==> config.mk <==
export PLATFORM = ihp-sg13g2
export DESIGN_NAME = instr_fetch_queue
export DESIGN_NICKNAME = d
export VERILOG_FILES = /design/src/rtl/cpu_pkg.sv /design/src/rtl/iq_regfile.sv /design/src/rtl/instr_fetch_queue.sv
export SDC_FILE = /design/constraint.sdc
export NUM_CORES = 1
export LEC_CHECK = 0
export BUFFER_PORTS_ARGS = -buffer_cell sg13g2_buf_1
export CAP_MARGIN = 20
export CELL_PAD_IN_SITES_DETAIL_PLACEMENT = 0
export CELL_PAD_IN_SITES_GLOBAL_PLACEMENT = 1
export CORE_MARGIN = 24
export CORE_UTILIZATION = 51
export DETAILED_ROUTE_END_ITERATION = 12
export GPL_TIMING_DRIVEN = 0
export PLACE_DENSITY_LB_ADDON = 0.1
export SETUP_SLACK_MARGIN = 0.5
export SLEW_MARGIN = 20
export SYNTH_ARGS = -nofsm -noshare
export SYNTH_HDL_FRONTEND = slang
export SYNTH_HIERARCHICAL = 1
export SYNTH_SLANG_ARGS = --single-unit
==> constraint.sdc <==
create_clock -name clk -period 2.4 [get_ports clk]
set_clock_uncertainty 0.15 [all_clocks]
set_input_delay 0.72 -clock clk [delete_from_list [all_inputs] [get_ports clk]]
set_output_delay 0.72 -clock clk [all_outputs]
set_load 0.03 [all_outputs]
==> src/rtl/cpu_pkg.sv <==
// cpu_pkg: widths, NOP encoding and the {pc, instr} entry type shared across the IF/ID boundary.
`default_nettype none

package cpu_pkg;

    localparam int CPU_PC_W    = 32;
    localparam int CPU_INSTR_W = 32;

    localparam logic [CPU_INSTR_W-1:0] INSTR_NOP = 32'h0000_0000;

    typedef struct packed {
        logic [CPU_PC_W-1:0]    pc;
        logic [CPU_INSTR_W-1:0] instr;
    } fetch_entry_t;

endpackage : cpu_pkg

`default_nettype wire

==> src/rtl/iq_regfile.sv <==
// iq_regfile: DEPTH-entry storage for the fetch queue; synchronous write, asynchronous read, no reset.
`default_nettype none

module iq_regfile
    import cpu_pkg::*;
#(
    parameter int  DEPTH   = 4,
    parameter type ENTRY_T = fetch_entry_t
) (
    input  logic                     clk,
    input  logic                     we_i,
    input  logic [$clog2(DEPTH)-1:0] waddr_i,
    input  ENTRY_T                   wdata_i,
    input  logic [$clog2(DEPTH)-1:0] raddr_i,
    output ENTRY_T                   rdata_o
);

    ENTRY_T mem_q [DEPTH];

    always_ff @(posedge clk) begin
        if (we_i) begin
            mem_q[waddr_i] <= wdata_i;
        end
    end

    assign rdata_o = mem_q[raddr_i];

endmodule : iq_regfile

`default_nettype wire

==> src/rtl/instr_fetch_queue.sv <==
// instr_fetch_queue: circular {pc, instr} queue between fetch and decode, with flush on redirect.
// Define INSTR_FETCH_QUEUE_BYPASS_EN for a zero-latency path from push to pop when empty.
`default_nettype none

module instr_fetch_queue
    import cpu_pkg::*;
#(
    parameter int DEPTH   = 4,
    parameter int PC_W    = CPU_PC_W,
    parameter int INSTR_W = CPU_INSTR_W
) (
    input  logic                       clk,
    input  logic                       rst,
    input  logic                       push_valid,
    output logic                       push_ready,
    input  logic [PC_W-1:0]            push_pc,
    input  logic [INSTR_W-1:0]         push_instr,
    output logic                       pop_valid,
    input  logic                       pop_ready,
    output logic [PC_W-1:0]            pop_pc,
    output logic [INSTR_W-1:0]         pop_instr,
    input  logic                       flush,
    output logic [$clog2(DEPTH):0]     count,
    output logic                       full,
    output logic                       empty
);

    localparam int AW      = $clog2(DEPTH);
    localparam int PTR_W   = AW + 1;
    localparam int ENTRY_W = PC_W + INSTR_W;

    logic [PTR_W-1:0]   wr_ptr_q, wr_ptr_d;
    logic [PTR_W-1:0]   rd_ptr_q, rd_ptr_d;
    logic [ENTRY_W-1:0] w_rd_entry;
    logic               w_push_fire;
    logic               w_pop_fire;
    logic               w_bypass;
    logic               w_we;

    assign empty      = (wr_ptr_q == rd_ptr_q);
    assign full       = (wr_ptr_q[AW-1:0] == rd_ptr_q[AW-1:0]) && (wr_ptr_q[AW] != rd_ptr_q[AW]);
    assign count      = wr_ptr_q - rd_ptr_q;
    assign push_ready = !full && !rst;

`ifdef INSTR_FETCH_QUEUE_BYPASS_EN
    assign w_bypass = empty && push_valid && !flush && !rst;
`else
    assign w_bypass = 1'b0;
`endif

    assign w_push_fire = push_valid && push_ready;
    // Pops only move rd_ptr when the head actually lives in storage.
    assign w_pop_fire  = !empty && pop_ready;
    assign w_we        = w_push_fire && !flush && !(w_bypass && pop_ready);
    assign pop_valid   = !empty || w_bypass;

    always_comb begin
        pop_pc    = '0;
        pop_instr = INSTR_W'(INSTR_NOP);
        if (!empty) begin
            pop_pc    = w_rd_entry[ENTRY_W-1:INSTR_W];
            pop_instr = w_rd_entry[INSTR_W-1:0];
        end else if (w_bypass) begin
            pop_pc    = push_pc;
            pop_instr = push_instr;
        end
    end

    always_comb begin
        wr_ptr_d = wr_ptr_q;
        rd_ptr_d = rd_ptr_q;
        if (flush) begin
            wr_ptr_d = '0;
            rd_ptr_d = '0;
        end else begin
            if (w_we) begin
                wr_ptr_d = wr_ptr_q + PTR_W'(1);
            end
            if (w_pop_fire) begin
                rd_ptr_d = rd_ptr_q + PTR_W'(1);
            end
        end
    end

    always_ff @(posedge clk) begin
        if (rst) begin
            wr_ptr_q <= '0;
            rd_ptr_q <= '0;
        end else begin
            wr_ptr_q <= wr_ptr_d;
            rd_ptr_q <= rd_ptr_d;
        end
    end

    iq_regfile #(
        .DEPTH   (DEPTH),
        .ENTRY_T (logic [ENTRY_W-1:0])
    ) u_regfile (
        .clk     (clk),
        .we_i    (w_we),
        .waddr_i (wr_ptr_q[AW-1:0]),
        .wdata_i ({push_pc, push_instr}),
        .raddr_i (rd_ptr_q[AW-1:0]),
        .rdata_o (w_rd_entry)
    );

endmodule : instr_fetch_queue

`default_nettype wire
==> metrics.md, run 1 <==
| Metric | Value |
|---|---|
| Outcome | `finished, final reports clean` |
| Power share of the sequential group | `a little under three fifths` |
| Hold slack | `0.165 ns` |
| Chip height | `258 microns` |
| Yosys reg bits | `262` |
| Fin util | `between 70% and 80%` |
| Final GP Congestion | `between 0.5 and 0.6` |
| Grt total ovfl | `0` |
| Vias per inst | `between 5 and 6` |
| All-Layer GR Usage | `7.92%` |
| Max-fanout violation count | `0` |
| RSZ-0062 raised after global routing | `yes` |
| Area delta synth->final | `37.9%` |
| Io pins | `between 100 and 150` |
| Cell Area, Synth | `0.0226 sq mm` |
| Final Cycle Share | `95.4%` |
| H-tree depth reported by CTS | `3` |
| Die span in x | `~260 microns` |
| Power Dens Cells | `slightly below 400 mW/mm^2` |
| Mean Syn Cell Area | `29.7 sq um` |
| Element type at the critical path end | `output port` |
| Worst Reg-to-Reg Cells | `17` |
| Stages on worst setup path | `11` |
| Fill count | `1744` |
| FF-to-FF End | `u_regfile/mem_q[0][24]` |
| CP peak stage delay | `between 0.15 and 0.2 ns` |
| CP arrival | `1.42 ns` |
| Buffers and inverters on the worst path | `8` |
| Well Taps | `0` |
| Largest net degree at the start of global routing | `9` |
| Final setup violation count | `0` |
| Pre-antenna DRT Iters | `4` |
| CTS root buf | `buf_8` |
| Cell family with the largest share of critical-path delay | `buffers and inverters` |
| Psw | `a little under 2 mW` |
| Int Power | `about 10 mW` |
| CTS Buf Count | `42` |
| Row cnt | `55` |
| Vias | `around 7200` |
| Comb power frac | `10.2%` |
| # diodes | `0` |
| Layout cell share with drive strength beyond 1 | `between 20% and 30%` |
| F_max | `~440 MHz` |
| Worst setup margin | `between 0.1 and 0.15 ns` |
| Slew Viols, Final | `0` |
| DIE AREA | `~0.067 sq mm` |
| Switching Share | `15.9%` |
| Setup CP Type | `flop to output port` |
| Layout net count | `1371` |
| Setup WS pre-CTS | `-0.647 ns` |
| Hold Fails Final Rpt | `0` |
| DRC viols | `0` |
| Synth unique cells | `31` |
| Sequential area share after synthesis | `a little under three fifths` |
| Most frequent cell after synthesis | `dfrbpq_1` |
| Worst skew pair latency | `around 0.30 ns` |
| FF-to-FF Start | `wr_ptr_q[1]` |
| DRT iter0 DRCs | `244` |
| Routed length per placed instance | `30.8 microns` |
| Wire length on Metal3 | `about 18000 microns` |
| Cells on Worst Hold Path | `1` |
| Worst EP required | `around 1.5 ns` |
| DRT Wirelength | `around 40000 microns` |
| IO Port Bufs | `139` |
| Mapped Cells | `760` |
| Core area | `0.0437 sq mm` |
| Leak | `around 1100 nW` |
| Wire length on Metal4 | `about 440 microns` |
| CTS tree | `built` |
| Critical-path cell list | `buf_8, xnor2_1, inv_2, nor3_2, inv_2, buf_8, buf_16, buf_8, buf_16, and2_2, buf_8` |
| Worst hold start | `u_regfile/mem_q[1][30]` |
| Critical-path top delay cell | `dfrbpq_2` |
| Metal2 WL | `about 22000 microns` |
| Number of global-route vias before repair | `between 8000 and 9000` |
| CTS max path bufs | `3` |
| Synth area leaders | `dfrbpq_1 (57%), mux2_1 (20%), mux4_1 (11%)` |
| Tightest Pin Transition | `0.181 ns` |
| Footprint of the multi-input gates | `0.00836 sq mm` |
| # hold bufs at CTS | `0` |
| Crit path launch type | `flop` |
| Min Tclk post-route | `2.29 ns` |
| Max-cap viol count | `0` |
| Post-synth top area cell | `dfrbpq_1` |
| Synth top area share | `between 50% and 60%` |
| Storage element area | `0.0128 sq mm` |
| Final ANT Viol Nets | `0` |
| Clock Power Share | `33.1%` |
| Max VDD drop | `~7 mV` |
| Antenna violations before repair | `0` |
| Slew HR | `roughly 93%` |
| CTS sink cnt | `about 260` |
| Critical Path Most Common Cell | `buf_8` |
| Critical-path maximum fanout | `8` |
| HPWL Detailed | `between 20000 and 30000 microns` |
| HP Class | `flop to flop` |
| Post-synth top flop | `dfrbpq_1` |
| Clock transition at path regs | `approximately 0.03 ns` |
| Top cells by count, synth | `dfrbpq_1 (262), mux2_1 (252), and2_1 (64), mux4_1 (64), buf_8 (22)` |
| Worst Hold Path EP | `u_regfile/mem_q[1][30]` |
| First-pass GRT wire length | `around 60000 microns` |
| Reg2reg setup slack | `~0.40 ns` |
| Starting Density | `about half` |
| YS warnings | `4` |
==> worst max-delay path by stage <==
stage	from	to	slack, ns
final	wr_ptr_q[0]	pop_pc[20]	0.11
after detailed placement	rst	u_regfile/mem_q[1][62]	-0.65
after floorplan	wr_ptr_q[0]	pop_instr[13]	0.33
after global placement	wr_ptr_q[1]	pop_pc[2]	0.19
after CTS	wr_ptr_q[0]	pop_pc[2]	0.08
after global routing	wr_ptr_q[0]	pop_pc[2]	-0.004
==> metal layers <==
metal   part of all wire, %  GRT usage (%)  vias to the layer above
Metal1                    -              -                     3922
Metal4                  1.1         0.0786                        0
Metal5                    0              0                        -
Metal2                   54           19.3                     3235
Metal3                   44           13.0                       76
==> logic make-up after synthesis <==
group | share of synthesized area (%)
flops | 56.9
buf+inv | 6.66
other cells | 0.0643
mux | 31.4
simple gates | 4.02
xor+xnor | 0.450
compound gates | 0.523
==> registers in the layout (all words and copies together) (netlist names) <==
signal and count:
u_regfile/mem_q 256, wr_ptr_q 3, rd_ptr_q 3
==> final cells by class <==
type | instances | share of cell area (%)
timing repair buffer | 238 | 13.9
clock inverter | 1 | 0.0233
inverter | 8 | 0.210
multi-input combinational | 437 | 26.9
tie | 262 | 6.11
buffer | 51 | 5.10
clock buffer | 49 | 6.51
sequential | 262 | 41.3
==> what timing repair did <==
| item | CTS | global route |
|---|---|---|
| pin swaps | 13 | 3 |
| gates resized for setup | 345 | 62 |
| endpoints found under the hold margin | 0 | 0 |
| setup buffers | 31 | 18 |
| setup endpoints to repair | 318 | 292 |
==> per-stage QoR <==
stage	total power [mW]	cells	area [sq um]	TNS [ns]
finish	12.1	1308	31100	0
global route	12.4	1308	31100	-0.00790
CTS	12.1	1290	30200	0
detailed placement	7.89	1209	26000	-111.78
global placement	7.85	1159	25600	0
floorplan	7.62	1020	24600	0
==> worst register-to-register path, stage by stage, from the launching register on <==
cell	delay, ns
dfrbpq_2	0.19
buf_8	0.08
xor2_1	0.15
buf_2	0.12
buf_8	0.07
nor3_2	0.04
buf_8	0.09
nor3_2	0.10
buf_2	0.12
buf_8	0.08
inv_8	0.02
nor3_2	0.09
buf_8	0.10
buf_8	0.07
buf_16	0.08
buf_16	0.08
buf_16	0.07
mux2_1	0.16
==> placed cells by master, fill, tap and decap left out, drive strengths merged <==
cell type / instances
a21oi: 8
and2: 64
and3: 1
buf: 338
dfrbpq: 262
inv: 9
mux2: 256
mux4: 64
nand2: 3
nand2b: 2
nand3: 6
nand3b: 1
nand4: 3
nor2: 6
nor2b: 1
nor3: 5
nor4: 1
o21ai: 5
or2: 2
or3: 2
tiehi: 262
xnor2: 5
xor2: 2
==> power groups by stage <==
stage | Clock [mW] | Combinational (mW) | Sequential (mW)
after detailed placement | 0 | 0.994 | 6.90
after floorplan | 0 | 0.788 | 6.83
after global routing | 4.21 | 1.33 | 6.89
after CTS | 4.05 | 1.20 | 6.85
final | 4.01 | 1.24 | 6.85
after global placement | 0 | 0.963 | 6.89
Note: power is estimated with default switching activity, not from simulation.
==> run 2, diff against run 1 <==
CTS_BUF_LIST = sg13g2_buf_16   (was unset)
==> run 2 against run 1 <==
Sequential power barely moved; worst setup slack improved by 0.037 ns; fmax rose by 1.6%; critical endpoint is now pop_instr[9]; largest power group unchanged; combinational power rose by 3%; clock-buffer cell count did not move.
==> metrics.md, run 2 (synthesis gave the netlist of run 1 again) <==
| Metric | Value |
|---|---|
| Setup WS pre-CTS | `-0.647 ns (unchanged)` |
| Core area | `0.0437 sq mm (unchanged)` |
| Placed cell areas | `0.0260 sq mm (unchanged)` |
| First-pass GRT wire length | `60400 microns (was 60000 microns)` |
| CTS sink cnt | `262 (unchanged)` |
| Routed length per placed instance | `30.6 microns (was 30.8 microns)` |
| Psw | `1.98 mW (was 1.93 mW)` |
| HPWL Detailed | `29400 microns (unchanged)` |
| Layout cell share with drive strength beyond 1 | `25.7% (was 24.7%)` |
| CTS max path bufs | `3 (unchanged)` |
| Final Cycle Share | `93.9% (was 95.4%)` |
| Pre-antenna DRT Iters | `4 (unchanged)` |
| Worst hold start | `u_regfile/mem_q[1][53] (was u_regfile/mem_q[1][30])` |
| CTS tree | `built (unchanged)` |
| Largest regs | `u_regfile/mem_q: 256 flops, rd_ptr_q: 3 flops, wr_ptr_q: 3 flops (unchanged)` |
| Worst setup margin | `0.146 ns (was 0.109 ns)` |
| Max VDD drop | `3.88 mV (was 7.08 mV)` |
| Max-fanout violation count | `0 (unchanged)` |
| CP peak stage delay | `0.19 ns (about the same)` |
| Worst Reg-to-Reg Cells | `18 (was 17)` |
| Slew Viols, Final | `0 (unchanged)` |
| DIE AREA | `0.0668 sq mm (unchanged)` |
| All-Layer GR Usage | `7.97% (was 7.92%)` |
| Crit path launch type | `flop (unchanged)` |
| Reg2reg setup slack | `0.32 ns (was 0.40 ns)` |
| Final ANT Viol Nets | `0 (unchanged)` |
| Hold Fails Final Rpt | `0 (unchanged)` |
| Io pins | `140 (unchanged)` |
| Chip height | `258 microns (unchanged)` |
| Final setup violation count | `0 (unchanged)` |
| DRT Wirelength | `41100 microns (was 40300 microns)` |
| # diodes | `0 (unchanged)` |
| Power Dens Cells | `384 mW/mm^2 (was 389 mW/mm^2)` |
| CP arrival | `1.38 ns (was 1.42 ns)` |
| RSZ-0062 raised after global routing | `yes (unchanged)` |
| Power share of the sequential group | `54.9% (was 56.6%)` |
| Clock transition at path regs | `0.02 ns (was 0.03 ns)` |
| Critical-path top delay cell | `dfrbpq_2 (unchanged)` |
| CTS root buf | `buf_16 (was buf_8)` |
| Final GP Congestion | `0.501 (unchanged)` |
| Final instance area | `0.0325 sq mm (was 0.0311 sq mm)` |
| Leak | `1080 nW (was 1120 nW)` |
| Fin util | `74.3% (was 71.2%)` |
| FF-to-FF End | `u_regfile/mem_q[2][48] (was u_regfile/mem_q[0][24])` |
| Antenna violations before repair | `0 (unchanged)` |
| Worst Hold Path EP | `u_regfile/mem_q[1][53] (was u_regfile/mem_q[1][30])` |
| Worst EP required | `1.53 ns (about the same)` |
| Footprint of the multi-input gates | `0.00835 sq mm (was 0.00836 sq mm)` |
| Clock Power Share | `34.8% (was 33.1%)` |
| Die span in x | `258 microns (unchanged)` |
| Critical-path maximum fanout | `8 (unchanged)` |
| Starting Density | `51.6% (unchanged)` |
| Setup TNS | `0 ns (unchanged)` |
| Most flop-heavy register | `u_regfile/mem_q (unchanged)` |
| Most common cell after layout, fill and taps aside | `tiehi (unchanged)` |
| Min Tclk post-route | `2.25 ns (was 2.29 ns)` |
| Max reg flops | `256 (unchanged)` |
| Switching Share | `15.9% (about the same)` |
| Fill count | `1616 (was 1744)` |
| Largest net degree at the start of global routing | `9 (unchanged)` |
| F_max | `444 MHz (was 437 MHz)` |
| Worst skew pair latency | `0.26 ns (was 0.30 ns)` |
| Max-cap viol count | `0 (unchanged)` |
| Vias | `7343 (was 7233)` |
| Storage element area | `0.0128 sq mm (unchanged)` |
| IO Port Bufs | `139 (unchanged)` |
| Number of global-route vias before repair | `8058 (was 8020)` |
| Grt total ovfl | `0 (unchanged)` |
| Outcome | `finished, final reports clean (unchanged)` |
| Element type at the critical path end | `output port (unchanged)` |
| Row cnt | `55 (unchanged)` |
| Critical-path cell list | `buf_8, xnor2_1, inv_2, nor3_2, inv_2, buf_1, buf_2, buf_8, buf_16, and2_2, buf_8 (was buf_8, xnor2_1, inv_2, nor3_2, inv_2, buf_8, buf_16, buf_8, buf_16, and2_2, buf_8)` |
| H-tree depth reported by CTS | `3 (unchanged)` |
| Most frequent cells in the layout | `tiehi (262), dfrbpq_1 (257), mux2_1 (252), buf_16 (124), buf_1 (112) (was tiehi (262), dfrbpq_1 (257), mux2_1 (252), buf_8 (113), buf_1 (100))` |
| Slew HR | `93.2% (was 92.8%)` |
| Cells on Worst Hold Path | `1 (unchanged)` |
| Int Power | `10.5 mW (was 10.2 mW)` |
| CTS Buf Count | `42 (unchanged)` |
| Well Taps | `0 (unchanged)` |
| Setup CP Type | `flop to output port (unchanged)` |
| DRT iter0 DRCs | `260 (was 244)` |
| Comb power frac | `10.3% (was 10.2%)` |
| Critical Path Most Common Cell | `buf_8 (unchanged)` |
| Layout net count | `1407 (was 1371)` |
| Tightest Pin Transition | `0.170 ns (was 0.181 ns)` |
| Area delta synth->final | `44.0% (was 37.9%)` |
| Vias per inst | `5.46 (was 5.53)` |
| FF-to-FF Start | `wr_ptr_q[1] (unchanged)` |
| HP Class | `flop to flop (unchanged)` |
| DRC viols | `0 (unchanged)` |
==> run 2: cell types whose count changed in the layout (fill, tap and decap cells not counted) <==
cell / delta
and2_2: -1
buf_1: +12
buf_8: -5
nand2b_2: -1
buf_16: +33
and2_1: +1
buf_2: +4
inv_4: +1
buf_4: -8
nand2b_1: +1
inv_8: -1
==> run 2: power groups by stage <==
stage	Sequential, mW	Clock [mW]	Combinational [mW]
after detailed placement	6.90	0	0.994
after floorplan	6.83	0	0.788
after CTS	6.85	4.38	1.22
after global placement	6.89	0	0.963
after global routing	6.89	4.54	1.37
final	6.85	4.34	1.28
==> run 2: cell type report <==
| cell class | count | area share [%] |
|---|---|---|
| plain buffers | 51 | 5.12 |
| tie cells | 262 | 5.85 |
| clock buffers | 49 | 6.84 |
| clock inverters | 1 | 0.0223 |
| multi-input cells | 437 | 25.7 |
| repair buffers | 274 | 16.7 |
| inverters | 8 | 0.179 |
| flip-flops and latches | 262 | 39.5 |
==> run 2: critical path, delay by kind of cell, from the launching register on <==
family / cells / cell delay, ns
XOR/XNOR: 1 / 0.11
buffers and inverters: 8 / 0.61
flip-flops: 1 / 0.19
AND/OR/NAND/NOR: 2 / 0.21
==> run 2: what timing repair did <==
action                                  CTS  global route
hold buffers                              0             0
setup buffers                            35            50
endpoints found under the setup margin  318           306
resized for setup                       363           106
pin swaps                                14             2
gates cloned                              0             0
==> run 2: worst max path at each step <==
stage | startpoint | depth (start not counted) | end | slack, ns
6_report | wr_ptr_q[0] | 11 | pop_instr[9] | 0.15
5_1_grt | wr_ptr_q[0] | 11 | pop_pc[2] | 0.03
4_1_cts | wr_ptr_q[0] | 11 | pop_pc[2] | 0.11
3_5_place_dp | rst | 11 | u_regfile/mem_q[1][62] | -0.65
3_3_place_gp | wr_ptr_q[1] | 8 | pop_pc[2] | 0.19
2_1_floorplan | wr_ptr_q[0] | 7 | pop_instr[13] | 0.33
==> run 2: layer usage <==
layer | GRT usage, % | routed length, microns | part of all wire, % | up-vias
Metal1 | - | - | - | 3991
Metal5 | 0 | 3 | 0.0073 | -
Metal2 | 19.5 | 22500 | 55 | 3289
Metal3 | 13.0 | 18200 | 44 | 61
Metal4 | 0.0131 | 352 | 0.86 | 2
==> run 2: stage by stage <==
step           hold WS, ns  total power [mW]  cells
2_1_floorplan        0.148              7.62   1020
3_3_place_gp         0.158              7.85   1159
3_5_place_dp         0.159              7.89   1209
4_1_cts              0.167              12.4   1294
5_1_grt              0.172              12.8   1344
6_report             0.164              12.5   1344
==> run 3, diff against run 2 <==
GPL_TIMING_DRIVEN = unset   (was 0)
==> run 3 against run 2 <==
The flow now finishes with violations (negative setup slack); cell count shrank 1.9%; core utilization decreased by 4.3 points; non-clock buffer count decreased by 26; routed wire length decreased by 3.9%; combinational power about the same; critical path depth increased by 17; die area unchanged; cell area is 5.8% lower; first-iteration DRC count is 3.8% lower; worst setup slack got worse by 0.28 ns; sequential share of layout area grew 2.4 points.
==> metrics.md, run 3 (synthesis gave the netlist of run 1 again) <==
| Metric | Value |
|---|---|
| Clock Power Share | `34.8% (about the same)` |
| Final Cycle Share | `106% (was 93.9%)` |
| Final ANT Viol Nets | `0 (unchanged)` |
| Metal2 Usage GRT | `19.0% (was 19.5%)` |
| Die span in x | `258 microns (unchanged)` |
| Vias | `7226 (was 7343)` |
| Row cnt | `55 (unchanged)` |
| Min Tclk post-route | `2.53 ns (was 2.25 ns)` |
| CTS sink cnt | `262 (unchanged)` |
| Well Taps | `0 (unchanged)` |
| Top Usage Layer GRT | `Metal2 (unchanged)` |
| Max-fanout violation count | `0 (unchanged)` |
| Placed cell count | `1195 (was 1209)` |
| Starting Density | `51.6% (unchanged)` |
| Critical Path Most Common Cell | `buf_1 (was buf_8)` |
| RSZ-0062 raised after global routing | `yes (unchanged)` |
| CTS root buf | `buf_16 (unchanged)` |
| DRT iter0 DRCs | `250 (was 260)` |
| Pre-antenna DRT Iters | `4 (unchanged)` |
| Max VDD drop | `4.26 mV (was 3.88 mV)` |
| Setup WS pre-CTS | `0.0915 ns (was -0.647 ns)` |
| Int Power | `10.5 mW (about the same)` |
| Hold Fails Final Rpt | `0 (unchanged)` |
| Routed length per placed instance | `30.0 microns (was 30.6 microns)` |
| Power Dens Cells | `407 mW/mm^2 (was 384 mW/mm^2)` |
| Power share of the sequential group | `55.1% (was 54.9%)` |
| Element type at the critical path end | `flop (was output port)` |
| Fill count | `1760 (was 1616)` |
| Max-cap viol count | `0 (unchanged)` |
| Layout net count | `1381 (was 1407)` |
| Crit path launch type | `flop (unchanged)` |
| Clock transition at path regs | `0.03 ns (was 0.02 ns)` |
| Largest net degree at the start of global routing | `9 (unchanged)` |
| Critical-path maximum fanout | `3 (was 8)` |
| Number of global-route vias before repair | `8058 (unchanged)` |
| Worst skew pair latency | `0.26 ns (about the same)` |
| Max reg flops | `256 (unchanged)` |
| Most flop-heavy register | `u_regfile/mem_q (unchanged)` |
| Io pins | `140 (unchanged)` |
| Setup CP Type | `flop to flop (was flop to output port)` |
| # hold bufs at CTS | `0 (unchanged)` |
| Worst setup margin | `-0.134 ns (was 0.146 ns)` |
| Metal4 Track Usage GR | `0.0786% (was 0.0131%)` |
| F_max | `395 MHz (was 444 MHz)` |
| Psw | `1.99 mW (was 1.98 mW)` |
| IO Port Bufs | `139 (unchanged)` |
| CTS Buf Count | `42 (unchanged)` |
| Comb power frac | `10.1% (was 10.3%)` |
| Slew HR | `89.3% (was 93.2%)` |
| Critical-path top delay cell | `dfrbpq_2 (unchanged)` |
| Final GP Congestion | `0.496 (was 0.501)` |
| Leak | `1140 nW (was 1080 nW)` |
| CP arrival | `2.52 ns (was 1.38 ns)` |
| Outcome | `complete, but fails checks (was finished, final reports clean)` |
| All-Layer GR Usage | `7.70% (was 7.97%)` |
| Fin util | `70.1% (was 74.3%)` |
| Hold slack | `0.163 ns (was 0.164 ns)` |
| Core area | `0.0437 sq mm (unchanged)` |
| Tightest Pin Transition | `0.268 ns (was 0.170 ns)` |
| Layout cell share with drive strength beyond 1 | `24.0% (was 25.7%)` |
| Switching Share | `16.0% (was 15.9%)` |
| DRT Wirelength | `39500 microns (was 41100 microns)` |
| Worst EP required | `2.38 ns (was 1.53 ns)` |
| CTS tree | `built (unchanged)` |
| First-pass GRT wire length | `58900 microns (was 60400 microns)` |
| Largest regs | `u_regfile/mem_q: 256 flops, rd_ptr_q: 3 flops, wr_ptr_q: 3 flops (unchanged)` |
| HP Class | `flop to flop (unchanged)` |
| CTS max path bufs | `3 (unchanged)` |
| Slew Viols, Final | `0 (unchanged)` |
| # diodes | `0 (unchanged)` |
| Metal3 Use GR | `12.4% (was 13.0%)` |
| H-tree depth reported by CTS | `3 (unchanged)` |
| Failing checks | `negative setup slack` |
| Antenna violations before repair | `0 (unchanged)` |
| Chip height | `258 microns (unchanged)` |
| Grt total ovfl | `0 (unchanged)` |
| Final setup violation count | `2 (was 0)` |
| DRC viols | `0 (unchanged)` |
| Most common cell after layout, fill and taps aside | `tiehi (unchanged)` |
| HPWL Detailed | `28600 microns (was 29400 microns)` |
| DIE AREA | `0.0668 sq mm (unchanged)` |
| CP peak stage delay | `0.19 ns (about the same)` |
| Most frequent cells in the layout | `tiehi (262), dfrbpq_1 (256), mux2_1 (252), buf_1 (117), buf_8 (93) (was tiehi (262), dfrbpq_1 (257), mux2_1 (252), buf_16 (124), buf_1 (112))` |
| Area delta synth->final | `35.7% (was 44.0%)` |
| Finished Layout Cells | `1318 (was 1344)` |
| Tot Pwr | `12.5 mW (about the same)` |
| Vias per inst | `5.48 (was 5.46)` |
run 3: power by group through the flow:
stage,Clock [mW],Sequential (mW),Combinational (mW)
3_5_place_dp,0,6.91,0.963
3_3_place_gp,0,6.90,0.954
4_1_cts,4.37,6.86,1.11
5_1_grt,4.54,6.90,1.36
2_1_floorplan,0,6.83,0.788
6_report,4.33,6.86,1.26
run 3: path summary, 6_finish.rpt:
kind | cells after the start | from | to | slack (ns)
worst max register to register | 28 | wr_ptr_q[0] | rd_ptr_q[2] | -0.13
worst max-delay path | 28 | wr_ptr_q[0] | rd_ptr_q[2] | -0.13
worst min register to register | 1 | u_regfile/mem_q[1][32] | u_regfile/mem_q[1][32] | 0.16
worst min-delay path | 1 | u_regfile/mem_q[1][32] | u_regfile/mem_q[1][32] | 0.16
run 3: timing repair:
item / 4_1_cts / 5_1_grt
pin swaps: 11 / 11
resized for setup: 219 / 213
setup buffers: 40 / 33
setup endpoints to repair: 192 / 286
run 3: critical path: cells and delay by family, from the launching register on:
| kind | cells | cell delay, ns |
|---|---|---|
| buffers and inverters | 24 | 1.75 |
| DFF | 1 | 0.19 |
| and+or+nand+nor | 2 | 0.12 |
| xor gates and xnor gates | 1 | 0.12 |
| AOI/OAI and AO/OA | 1 | 0.05 |
run 3: layout make-up:
cell class / count / area [sq um] / area share, %
Tie cell: 262 / 1900 / 6.21
Clock buffer: 49 / 2220 / 7.26
Multi-Input combinational cell: 437 / 8360 / 27.3
Inverter: 8 / 58.1 / 0.190
Sequential cell: 262 / 12800 / 42.0
Clock inverter: 1 / 7.26 / 0.0237
Timing Repair Buffer: 299 / 5220 / 17.0
run 3: metrics by stage:
step | instance area (sq um) | TNS [ns]
after floorplan | 24600 | 0
after global placement | 24900 | 0
after detailed placement | 24900 | 0
after CTS | 28500 | 0
after global routing | 30600 | -0.439
final | 30600 | -0.266
run 3: per-layer routing:
metal	wire [microns]	part of all wire [%]
Metal5	0	0
Metal4	591	1.5
Metal3	17200	43
Metal2	21800	55
